## config.mk

```make
export PLATFORM = ihp-sg13g2
export DESIGN_NAME = spi_reg_bank
export DESIGN_NICKNAME = d
export VERILOG_FILES = /design/src/rtl/spi_reg_bank.sv
export SDC_FILE = /design/constraint.sdc
export NUM_CORES = 1
export LEC_CHECK = 0
export BUFFER_PORTS_ARGS = -buffer_cell sg13g2_buf_4
export CAP_MARGIN = 20
export CORE_ASPECT_RATIO = 1.25
export CORE_MARGIN = 24
export CORE_UTILIZATION = 35
export CTS_CLUSTER_DIAMETER = 50
export DETAILED_ROUTE_END_ITERATION = 12
export GPL_TIMING_DRIVEN = 0
export PLACE_DENSITY = 0.64
export REMOVE_ABC_BUFFERS = 1
export SYNTH_ARGS = -nofsm -noshare
export SYNTH_HDL_FRONTEND = slang
export SYNTH_SLANG_ARGS = --single-unit
```

## constraint.sdc

```tcl
create_clock -name CLK -period 1.97 [get_ports CLK]
set_clock_uncertainty 0.2 [all_clocks]
set_input_delay 0.197 -clock CLK [delete_from_list [all_inputs] [get_ports CLK]]
set_output_delay 0.197 -clock CLK [all_outputs]
set_load 0.05 [all_outputs]
```

## src/rtl/spi_reg_bank.sv

```systemverilog
// SPI register bank: byte-addressed PWM switch/count/prescale registers, hi bytes staged until the lo byte commits.
// Readback of the addressed byte on tx_byte is built only when SPI_REG_READBACK_EN is defined.
//   state | meaning
//   IDLE  | chip select high, or low but not yet re-armed after reset
//   ADDR  | waiting for the address byte
//   DATA  | writing bytes at the auto-incrementing pointer
module spi_reg_bank #(
    parameter int NUM_CH = 4,
    parameter int ADDR_W = 8
) (
    input  logic                  CLK,
    input  logic                  _RST,
    input  logic                  _CS,
    input  logic [7:0]            rx_byte,
    input  logic                  rx_valid,
    output logic [16*NUM_CH-1:0]  switch_vals,
    output logic [16*NUM_CH-1:0]  count_vals,
    output logic [16*NUM_CH-1:0]  prescale_vals,
    output logic [NUM_CH-1:0]     update,
    output logic [7:0]            tx_byte
);
    localparam int NUM_REGS  = 3 * NUM_CH;
    localparam int NUM_BYTES = 6 * NUM_CH;

    typedef enum logic [1:0] {IDLE, ADDR, DATA} state_t;

    state_t              state;
    logic [ADDR_W-1:0]   ptr;
    logic [15:0]         regs [NUM_REGS];
    logic [7:0]          stage_byte;
    logic                stage_valid;
    logic [31:0]         stage_idx;
    logic                cs_armed;

    logic [31:0]         ptr_ext;
    logic [31:0]         reg_idx;
    logic                in_range;
    logic [NUM_CH-1:0]   ch_hit;
    logic [7:0]          commit_hi;

    // Each 16-bit register occupies an even/odd byte pair, so the register index is ptr/2.
    assign ptr_ext  = 32'(ptr);
    assign reg_idx  = ptr_ext >> 1;
    assign in_range = ptr_ext < 32'(NUM_BYTES);

    always_comb begin
        ch_hit = '0;
        for (int c = 0; c < NUM_CH; c++) begin
            for (int k = 0; k < 3; k++) begin
                if (reg_idx == 32'(3 * c + k)) ch_hit[c] = 1'b1;
            end
        end
    end

    always_comb begin
        commit_hi = 8'h00;
        for (int r = 0; r < NUM_REGS; r++) begin
            if (reg_idx == 32'(r)) commit_hi = regs[r][15:8];
        end
        if (stage_valid && (stage_idx == reg_idx)) commit_hi = stage_byte;
    end

    always_ff @(posedge CLK or negedge _RST) begin
        if (!_RST) begin
            state       <= IDLE;
            ptr         <= '0;
            stage_byte  <= 8'h00;
            stage_valid <= 1'b0;
            stage_idx   <= '0;
            cs_armed    <= 1'b0;
            update      <= '0;
            for (int r = 0; r < NUM_REGS; r++) regs[r] <= 16'h0000;
        end else begin
            update <= '0;
            if (_CS) begin
                state       <= IDLE;
                stage_valid <= 1'b0;
                cs_armed    <= 1'b1;
            end else begin
                case (state)
                    IDLE: begin
                        // After a reset, _CS must be seen high before a new transaction starts.
                        if (cs_armed) begin
                            state       <= ADDR;
                            stage_valid <= 1'b0;
                        end
                    end
                    ADDR: begin
                        if (rx_valid) begin
                            ptr   <= ADDR_W'(rx_byte);
                            state <= DATA;
                        end
                    end
                    DATA: begin
                        if (rx_valid) begin
                            ptr <= ptr + ADDR_W'(1);
                            if (in_range) begin
                                if (!ptr[0]) begin
                                    stage_byte  <= rx_byte;
                                    stage_valid <= 1'b1;
                                    stage_idx   <= reg_idx;
                                end else begin
                                    for (int r = 0; r < NUM_REGS; r++) begin
                                        if (reg_idx == 32'(r)) regs[r] <= {commit_hi, rx_byte};
                                    end
                                    update <= ch_hit;
                                end
                            end
                        end
                    end
                    default: state <= IDLE;
                endcase
            end
        end
    end

    for (genvar c = 0; c < NUM_CH; c++) begin : g_pack
        assign switch_vals[16*c +: 16]   = regs[3*c];
        assign count_vals[16*c +: 16]    = regs[3*c + 1];
        assign prescale_vals[16*c +: 16] = regs[3*c + 2];
    end

`ifdef SPI_REG_READBACK_EN
    logic [15:0] rd_word;

    always_comb begin
        rd_word = 16'h0000;
        for (int r = 0; r < NUM_REGS; r++) begin
            if (reg_idx == 32'(r)) rd_word = regs[r];
        end
    end

    assign tx_byte = !in_range ? 8'h00 : (ptr[0] ? rd_word[7:0] : rd_word[15:8]);
`else
    assign tx_byte = 8'h00;
`endif

endmodule

```

# Word level (Yosys, flattened, before mapping)
# Cells that the tools add are included.
# totals
regBits	223
output_inout_bits	204
elab_cells	108
# op_classes
add_sub_neg	1
magnitude_cmp	1
eq_ne	22
mux	42
bitwise	2
n_reduce_logical	21
# ops
operator	count
8-bit 2-to-1 mux	14
6-bit AND reduction	12
32-bit logical NOT	1
7-bit by 3-bit == test with 1-bit output, second input constant	4
7-bit by 4-bit == test with 1-bit output, second input constant	4
4-bit 2-to-1 mux	5
1-bit 2-to-1 mux	17
8-bit case mux with 2 select lines	1
3-bit != test, second input constant	5
7-bit by 2-bit == test with 1-bit output, second input constant	2
5-bit AND reduction	2
8-bit by 1-bit adder with 8-bit output, second input constant	1
8-bit by 5-bit less-than comparator with 1-bit output, second input constant	1
7-bit by 1-bit == test with 1-bit output, second input constant	1
7-bit == test	1
2-bit 2-to-1 mux	3
2-bit != test, second input constant	3
2-bit case mux with 3 select lines	1
4-bit AND reduction	1
3-bit AND reduction	1
3-bit nonzero test	1
2-bit by 1-bit == test with 1-bit output, second input constant	1
2-bit == test, second input constant	1
2-bit logical NOT	1
other kinds (4)	5

# Depth between registers and ports, before layout
# Gate-level depths: netlist (run 1).
# logic_depth
word_depth	13
mapped_depth	11
mapped_depth_nobuf	6

# Least setup slack after synthesis (run 1)
# No wires, ideal clock.
# synth_timing
kind	register -> register
from	register ptr[7]
to	register regs, in the netlist switch_vals[10]
setup_time_ps	124
arrival_time_ps	1241
path_slack_ps	405
stages_incl_launch_ff	11
cell_sequence	dfrbpq_1 > buf_8 > or2_1 > buf_4 > nor4_2 > buf_8 > nor4_1 > a221oi_1 > o21ai_1 > buf_4 > mux2_1
# synth_via
elab_chain_len	13
elab_cells_between_ends	28
classes_between	order compare (1); eq/ne (12); mux (12); reduce/logical (3)
# synth_rtl
item	line_no	source
from (decl)	28	logic [ADDR_W-1:0] ptr;
from (signal assigned)	90	ptr <= ADDR_W'(rx_byte);
from (signal assigned)	96	ptr <= ptr + ADDR_W'(1);
7-bit by 1-bit == test with 1-bit output	58	if (reg_idx == 32'(r)) commit_hi = regs[r][15:8];
8-bit 2-to-1 mux (11 in series)	58	
8-bit 2-to-1 mux	60	if (stage_valid && (stage_idx == reg_idx)) commit_hi = stage_byte;
to (signal, indexed assignment)	104	if (reg_idx == 32'(r)) regs[r] <= {commit_hi, rx_byte};
to (decl)	29	logic [15:0] regs [NUM_REGS];
# Parallel ways exist; a longest one is shown, timed or not.
# A chain may end at the register's enable or synchronous reset.

# Final worst setup path (run 1)
# layout_timing
from	register ptr[5]
to	register regs, in the netlist count_vals[34]
# layout_via
elab_chain_len	2
elab_cells_between_ends	3
classes_between	order compare (1); eq/ne (1); reduce/logical (1)
# layout_rtl
item	line_no
8-bit by 5-bit less-than comparator with 1-bit output or 7-bit by 3-bit == test with 1-bit output (tied branches)	44, 104
6-bit AND reduction (no source line) (*)	--
# Every way passes the cells marked *; elsewhere a longest branch is shown, timed or not.

==> results of run 1 <==
## critical path, stage by stage, from the launching register on
cell      delay, ps
dfrbpq_1        190
buf_2           140
or3_1           190
buf_2           140
a21oi_2         130
and3_1          240
nand2_1         100
buf_2           150
buf_2           160
mux2_1          160
## through the flow
step           std cells  setup WS (ps)
2_1_floorplan        865           -644
3_3_place_gp        1072          -1690
3_5_place_dp        1216           -971
4_1_cts             1309          -32.1
5_1_grt             1324          -2.79
6_report            1324           45.0
## power by group through the flow
stage,Sequential (mW),Combinational [mW],Clock [mW]
floorplan,6.45,0.543,0
global placement,6.52,0.855,0
detailed placement,6.34,1.16,0
CTS,6.29,1.34,5.11
global route,6.29,1.55,5.29
finish,6.29,1.46,5.09
## path summary, 6_finish.rpt
| check | endpoint | slack [ps] | depth (start not counted) | start |
|---|---|---|---|---|
| max in group asynchronous | stage_idx[0] | 400 | 6 | _RST |
| max reg2reg | count_vals[34] | 40 | 9 | ptr[5] |
| min | switch_vals[19] | 70 | 3 | rx_byte[3] |
| max | count_vals[34] | 40 | 9 | ptr[5] |
| min reg2reg | stage_idx[5] | 90 | 1 | stage_idx[5] |
| min in group asynchronous | prescale_vals[54] | 320 | 3 | _RST |
## kinds of logic after synthesis
group | count (synthesis)
XOR/XNOR | 7
AND/OR/NAND/NOR | 293
multiplexers | 134
AO/OA/AOI/OAI | 187
other | 1
buffers and inverters | 122
flip-flops | 223
## layout by cell type (no fill, tap or decap), types with 4 or more instances in the layout
master,Yosys,routed
inv_4,0,7
and4_1,4,4
nor4_2,2,8
nor2_1,64,62
nand4_1,4,4
nor2_2,5,7
buf_2,32,35
or4_1,13,13
xor2_1,7,7
buf_16,0,42
nor3_1,8,7
tielo,1,8
dfrbpq_1,223,220
nor4_1,29,23
a21oi_1,67,65
nor2b_1,13,12
o21ai_1,78,78
a21oi_2,11,13
or3_1,4,4
and2_1,17,16
inv_1,12,13
nand3_1,19,19
a221oi_1,10,10
nand2_1,67,65
or2_1,20,19
mux2_1,131,130
nor3_2,4,5
buf_1,44,112
inv_2,1,5
buf_4,19,231
a21o_1,5,5
nand2b_1,15,15
a22oi_1,16,16
buf_8,14,24
## what timing repair did
action	CTS	global route
setup buffers	28	17
resized for setup	73	40
cloned	0	0
hold buffers	3	0
pin swaps	15	11
endpoints found under the hold margin	4	0
setup endpoints to repair	184	176
## state kept, by name, summed over array words and instances (netlist names)
register / count
stage_valid: 1
stage_byte: 8
update: 4
switch_vals: 64
state: 2
count_vals: 64
ptr: 8
prescale_vals: 64
stage_idx: 7
cs_armed: 1
## cell type report
cell class	count	area, um^2
repair buffers	395	4860
clock inverters	12	107
multi-input cells	621	7230
flip-flops and latches	223	10900
inverters	13	76.2
clock buffers	52	2140
tie cells	8	58.1
fillers	3032	28600
## metal layers
| metal | track usage (%) | routed length [um] | up-vias |
|---|---|---|---|
| Metal4 | 0.308 | 2210 | 0 |
| Metal3 | 13.2 | 23000 | 312 |
| Metal1 | - | - | 4252 |
| Metal5 | 0 | 0 | - |
| Metal2 | 21.5 | 28300 | 4089 |
==> run metrics, run 1 <==
Worst Setup End Kind flop; most repeated cell in the gate-level netlist after synthesis dfrbpq_1; mux contribution to synthesized area 12.9%; Clock Root Buffer buf_8; Post-Syn Instances 967; fraction of layout cells with a size suffix above 1 29.4%; number of input and output port buffers inserted 207; area added between synthesis and finish 31.3%; main flop type after synthesis dfrbpq_1; distinct cell type count after synthesis 36; Initial DRT Pass Iterations 4; final-report hold violation count 0; hpwl dp 41.7 mm; critical path startpoint category flop; I/O pin total 216; clock latency reported for the late side of the worst-skew pair 320 ps; Relative slew margins 83.8%; placement row count 68; fraction of power spent switching nets 19.6%; portion of the clock cycle consumed by the worst path in the final layout 97.7%; required time at the worst-slack endpoint 1950 ps; Least-Margin Pin Slew 407 ps; die width 258 um; Final Util 47.0%; clock tree buffer depth 3; share of the synthesized area in compound gates (AO/OA/AOI/OAI) 9.60%; sum of negative setup slack 0 ps; Net Sw Power 2.52 mW; max capacitance violation total 0; reported leakage power 2010 nW; antenna cell count 0; routed wire length 53.5 mm; combinational family with the most area after synthesis simple AND/OR/NAND/NOR gates; overall power after layout 12.8 mW; vias per cell 6.54; number of max-fanout violations in the final report 0; number of nets in the finished design 1317; area of the die 0.0803 mm^2; share of Yosys cell area claimed by the top area cell type 56.5%; tap cell count 0; area of the placeable core 0.0540 mm^2; overall die height 311 um; final instance area 0.0254 mm^2; Critical Path AT 1910 ps; Worst VDD drop 8.03 mV; xor and xnor area share after synthesis 0.525%; synth warn 1; Seq pwr share 49.0%; antenna violations before repair 0; tightest hold margin 67.6 ps; post-synthesis simple-gate area fraction 13.8%; number of sinks handled by clock tree synthesis 223; Final min period 1930 ps; power share of the clock group 39.6%; via total after detailed routing 8653; number of H-tree levels 3; Final Setup Violations 0; grt ovf 0; maximum number of pins on one net before global-route repair 9; placement-stage cell area 0.0222 mm^2; TritonCTS clock tree done; effective utilization at floorplan 35.8%; share of total power in combinational logic 11.4%; number of global-route vias before repair 8711; outcome finished, final reports clean; Crit Path Class reg -> reg; areal power density over the cells 505 mW/mm^2; average wire per cell in the routed design 40.4 um; FF+latch count, synth 223; post-synthesis cell type with the largest combined area dfrbpq_1; Synth area leaders dfrbpq_1, mux2_1, o21ai_1; DRT iter0 DRCs 575; average footprint of a synthesized cell 20.0 um^2; remaining design rule violation count 0; clock-pin slew reported for the worst setup and hold paths after clock tree synthesis 20 ps; Worst Path Max Fanout 8; number of routed nets with antenna violations 0; top cells by count, synth dfrbpq_1, mux2_1, o21ai_1, a21oi_1, nand2_1; clock buffer count from CTS 43; Peak Freq 0.519 GHz; number of max-slew violations in the final report 0; mapped cell area 0.0193 mm^2; kind of path behind the tightest hold check in -> reg; internal power component 10.3 mW; last weighted congestion value of the routability-driven placer 0.528; part of the Yosys area used for sequential elements 56.5%; wire length of the first global-routing pass 74.8 mm; GR Util All Layers 8.56%
(Power assumes the default switching activity.)
==> run 2: changes to the inputs <==
--- a/config.mk
+++ b/config.mk
@@ -7,14 +7,17 @@
 export LEC_CHECK = 0
 export BUFFER_PORTS_ARGS = -buffer_cell sg13g2_buf_4
 export CAP_MARGIN = 20
+export CELL_PAD_IN_SITES_DETAIL_PLACEMENT = 1
+export CELL_PAD_IN_SITES_GLOBAL_PLACEMENT = 2
 export CORE_ASPECT_RATIO = 1.25
 export CORE_MARGIN = 24
 export CORE_UTILIZATION = 35
 export CTS_CLUSTER_DIAMETER = 50
 export DETAILED_ROUTE_END_ITERATION = 12
 export GPL_TIMING_DRIVEN = 0
-export PLACE_DENSITY = 0.64
+export PLACE_DENSITY = 0.84
 export REMOVE_ABC_BUFFERS = 1
+export SETUP_SLACK_MARGIN = 0.05
 export SYNTH_ARGS = -nofsm -noshare
 export SYNTH_HDL_FRONTEND = slang
 export SYNTH_SLANG_ARGS = --single-unit
==> run metrics, run 2 (synthesis results as in run 1) <==
outcome finished, final reports clean; crit-path leading delay family buffers and inverters; cell total after placement 1222; antenna violations before repair 0; Seq pwr share 48.3%; TritonCTS clock tree done; cell repeated most along the worst path buf_8; Worst Setup End Kind flop; wire length the detailed router placed on Metal2 27.8 mm; slowest stage cell, crit path dfrbpq_2; GR Util All Layers 9.07%; critical path startpoint category flop; sum of negative setup slack 0 ps; Peak Freq 0.529 GHz; overall die height 311 um; effective utilization at floorplan 35.8%; power share of the clock group 39.2%; placement row count 68; worst hold stages 3; Final min period 1890 ps; number of sinks handled by clock tree synthesis 223; fraction of power spent switching nets 20.2%; Final Setup Violations 0; WP buf/inv 6; required time at the worst-slack endpoint 1940 ps; routed wire length 56.8 mm; grt ovf 0; portion of the clock cycle consumed by the worst path in the final layout 95.9%; hpwl dp 43.3 mm; area of the placeable core 0.0540 mm^2; last weighted congestion value of the routability-driven placer 0.548; leading cell types in the layout, fill and taps excluded buf_4, dfrbpq_1, mux2_1; tightest hold margin 73.6 ps; Net Sw Power 2.64 mW; Initial DRT Pass Iterations 5; number of routed nets with antenna violations 0; number of max-fanout violations in the final report 0; number of nets in the finished design 1330; share of total power in combinational logic 12.5%; area added between synthesis and finish 33.3%; remaining design rule violation count 0; count of fill cells added during filler insertion 3421; clock-pin slew reported for the worst setup and hold paths after clock tree synthesis 30 ps; wire length of the first global-routing pass 80.8 mm; final-report hold violation count 0; number of H-tree levels 3; Relative slew margins 85.7%; number of max-slew violations in the final report 0; final worst slack 80.3 ps; Worst Path Max Fanout 8; clock latency reported for the late side of the worst-skew pair 300 ps; total Metal4 wirelength after detailed routing 2.53 mm; area of the die 0.0803 mm^2; Crit Path Class reg -> reg; setup repair after global routing missed its margin true; die width 258 um; Least-Margin Pin Slew 358 ps; maximum number of pins on one net before global-route repair 9; average wire per cell in the routed design 42.4 um; CP Depth 11; I/O pin total 216; clock buffer count from CTS 43; vias per cell 6.64; number of global-route vias before repair 9398; Clock Root Buffer buf_8; areal power density over the cells 506 mW/mm^2; clock tree buffer depth 3; Worst VDD drop 9.54 mV; via total after detailed routing 8893; kind of path behind the tightest hold check in -> reg; leading cell type in the layout, fill and taps excluded buf_4; final instance count without filler cells 1339; max capacitance violation total 0; antenna cell count 0; Critical Path AT 1860 ps; tap cell count 0; Metal3 Routed Length 26.4 mm; fraction of layout cells with a size suffix above 1 30.8%; R2R depth 11; reported leakage power 1870 nW; internal power component 10.4 mW; pre-CTS setup slack -855 ps; DRT iter0 DRCs 574; critical path cell sequence buf_8 > buf_8 > inv_2 > buf_2 > buf_8 > or4_1 > a21oi_1 > o21ai_1 > a22oi_1 > buf_2 > a21oi_1; longest individual stage delay on the worst path 230 ps; number of input and output port buffers inserted 207
-- run 2: path summary, 6_finish.rpt --
path,from,slack [ps],end
setup reg to reg,ptr[1],80,count_vals[14]
min in group asynchronous,_RST,340,stage_idx[1]
hold reg to reg,stage_idx[6],80,stage_idx[6]
hold / removal,rx_byte[4],70,switch_vals[36]
max in group asynchronous,_RST,480,count_vals[51]
setup / recovery,ptr[1],80,count_vals[14]
-- run 2: worst min-delay path, stage by stage --
cell,delay (ps)
buf_4,70
buf_1,130
mux2_1,140
-- run 2: area by class of cell --
cell class / instances / area (um^2) / area share [%]
Sequential cell: 223 / 10900 / 42.4
Tie cell: 8 / 58.1 / 0.225
Clock inverter: 13 / 103 / 0.401
Inverter: 13 / 72.6 / 0.281
Timing Repair Buffer: 408 / 5160 / 20.0
Clock buffer: 53 / 2140 / 8.31
Multi-Input combinational cell: 621 / 7310 / 28.3
-- run 2: power by group through the flow --
stage	Sequential, mW	Combinational, mW	Clock [mW]
after floorplan	6.45	0.543	0
after global placement	6.53	0.888	0
after detailed placement	6.33	1.21	0
after CTS	6.30	1.41	5.12
after global routing	6.32	1.73	5.33
final	6.31	1.63	5.12
-- run 2: routing by layer --
layer / GRT usage, % / vias to the layer above / part of all wire (%)
Metal5: 0 / - / 0.051
Metal4: 0.202 / 5 / 4.4
Metal3: 15.2 / 305 / 47
Metal2: 21.5 / 4322 / 49
Metal1: - / 4261 / -
-- run 2: stage by stage --
stage          util, %  instance area [um^2]  power [mW]
2_1_floorplan        -                 18200        7.00
3_3_place_gp      39.2                 21200        7.42
3_5_place_dp      41.2                 22300        7.55
4_1_cts           46.8                 25300        12.8
5_1_grt           47.7                 25800        13.4
6_report          47.7                 25800        13.1
-- run 2: what timing repair did --
| item | 4_1_cts | 5_1_grt |
|---|---|---|
| setup buffers | 34 | 18 |
| hold buffers | 3 | 0 |
| hold endpoints to repair | 4 | 0 |
| pin swaps | 20 | 29 |
| resized for setup | 105 | 60 |
| endpoints found under the setup margin | 208 | 181 |
==> run 3: changes to the inputs <==
--- a/config.mk
+++ b/config.mk
@@ -7,15 +7,13 @@
 export LEC_CHECK = 0
 export BUFFER_PORTS_ARGS = -buffer_cell sg13g2_buf_4
 export CAP_MARGIN = 20
-export CELL_PAD_IN_SITES_DETAIL_PLACEMENT = 1
-export CELL_PAD_IN_SITES_GLOBAL_PLACEMENT = 2
 export CORE_ASPECT_RATIO = 1.25
 export CORE_MARGIN = 24
 export CORE_UTILIZATION = 35
 export CTS_CLUSTER_DIAMETER = 50
 export DETAILED_ROUTE_END_ITERATION = 12
 export GPL_TIMING_DRIVEN = 0
-export PLACE_DENSITY = 0.84
+export PLACE_DENSITY = 0.64
 export REMOVE_ABC_BUFFERS = 1
 export SETUP_SLACK_MARGIN = 0.05
 export SYNTH_ARGS = -nofsm -noshare
==> run metrics, run 3 (synthesis results as in run 1) <==
longest individual stage delay on the worst path 230 ps; max capacitance violation total 0; Peak Freq 0.529 GHz; tap cell count 0; antenna violations before repair 0; R2R depth 11; number of routed nets with antenna violations 0; antenna cell count 0; area of the die 0.0803 mm^2; Clock Root Buffer buf_8; fraction of layout cells with a size suffix above 1 30.1%; tightest hold margin 81.5 ps; vias per cell 6.54; kind of path behind the tightest hold check in -> reg; maximum number of pins on one net before global-route repair 9; average wire per cell in the routed design 40.3 um; final instance count without filler cells 1324; Metal3 Routed Length 23.0 mm; overall die height 311 um; clock-pin slew reported for the worst setup and hold paths after clock tree synthesis 30 ps; wire length the detailed router placed on Metal2 27.9 mm; placement row count 68; critical path cell sequence buf_8 > buf_4 > xor2_1 > buf_1 > nor4_2 > nand2_2 > buf_2 > mux2_1 > o21ai_1 > buf_8 > o21ai_1; portion of the clock cycle consumed by the worst path in the final layout 96.0%; Crit Path Class reg -> reg; reg2reg start ptr[2]; cell total after placement 1216; via total after detailed routing 8660; number of global-route vias before repair 8709; remaining design rule violation count 0; worst hold stages 3; beginning of the critical path ptr[2]; leading cell type in the layout, fill and taps excluded buf_4; required time at the worst-slack endpoint 1940 ps; Relative slew margins 84.1%; TritonCTS clock tree done; Worst VDD drop 8.04 mV; Final min period 1890 ps; final-report hold violation count 0; setup repair after global routing missed its margin true; slowest stage cell, crit path dfrbpq_2; routed wire length 53.4 mm; number of max-slew violations in the final report 0; critical path startpoint category flop; clock latency reported for the late side of the worst-skew pair 310 ps; overall power after layout 12.9 mW; last weighted congestion value of the routability-driven placer 0.528; grt ovf 0; effective utilization at floorplan 35.8%; Least-Margin Pin Slew 398 ps; number of input and output port buffers inserted 207; Final Setup Violations 0; Initial DRT Pass Iterations 5; GR Util All Layers 8.57%; total Metal4 wirelength after detailed routing 2.54 mm; area added between synthesis and finish 31.8%; sum of negative setup slack 0 ps; outcome finished, final reports clean; wire length of the first global-routing pass 74.9 mm; leading cell types in the layout, fill and taps excluded buf_4, dfrbpq_1, mux2_1; number of H-tree levels 3; hpwl dp 41.7 mm; I/O pin total 216; clock buffer count from CTS 43; Worst Setup End Kind flop; areal power density over the cells 504 mW/mm^2; DRT iter0 DRCs 501; die width 258 um; reported leakage power 2010 nW; Worst Path Max Fanout 8; clock tree buffer depth 3; number of max-fanout violations in the final report 0; number of sinks handled by clock tree synthesis 223; startpoint of the worst hold path rx_byte[1]; Critical Path AT 1860 ps; number of nets in the finished design 1317; area of the placeable core 0.0540 mm^2; Final Util 47.2%
-- run 3: cell count changes in the layout (fill, tap and decap cells not counted), sizes merged --
cell / previous run / this run
buf: 458 / 444
inv: 26 / 25
-- run 3: final timing paths --
path,slack [ps],endpoint
max in group asynchronous,370,stage_valid
hold reg to reg,90,stage_idx[5]
min in group asynchronous,330,prescale_vals[54]
hold / removal,80,count_vals[17]
setup reg to reg,80,switch_vals[29]
setup / recovery,80,switch_vals[29]
-- run 3: power breakdown --
part | switching (mW) | internal (mW)
clock network | 1.59 | 3.50
registers | 0.0496 | 6.24
logic | 0.874 | 0.598
total | 2.51 | 10.3
-- run 3: critical path, delay by kind of cell (launching register included) --
family | cells | cell delay [ps]
xor gates and xnor gates | 1 | 100
and+or+nand+nor | 2 | 230
AOI/OAI and AO/OA | 2 | 200
DFF | 1 | 230
buffers and inverters | 5 | 590
muxes | 1 | 210
-- run 3: through the flow --
stage	worst slack [ps]	instance area, um^2
floorplan	-644	18200
global placement	-1690	21200
detailed placement	-971	22200
CTS	46.2	25200
global route	4.48	25500
finish	78.9	25500
-- run 3: area by class of cell --
type                            count  area [um^2]
Clock inverter                     12          107
Tie cell                            8         58.1
Timing Repair Buffer              395         4950
Sequential cell                   223        10900
Fill cell                        3029        28500
Multi-Input combinational cell    621         7230
Clock buffer                       52         2140
Inverter                           13         76.2
-- run 3: per-layer routing --
layer   up-vias  part of all wire [%]  GRT usage, %
Metal5        -                0.0056             0
Metal4        2                   4.8         0.308
Metal3      329                    43          13.2
Metal2     4072                    52          21.6
Metal1     4257                     -             -
-- run 3: repair_timing --
item | in CTS | in global routing
setup endpoints to repair | 193 | 165
hold endpoints to repair | 4 | 0
pin swaps | 16 | 16
setup buffers | 29 | 17
hold buffers | 3 | 0
resized for setup | 88 | 41
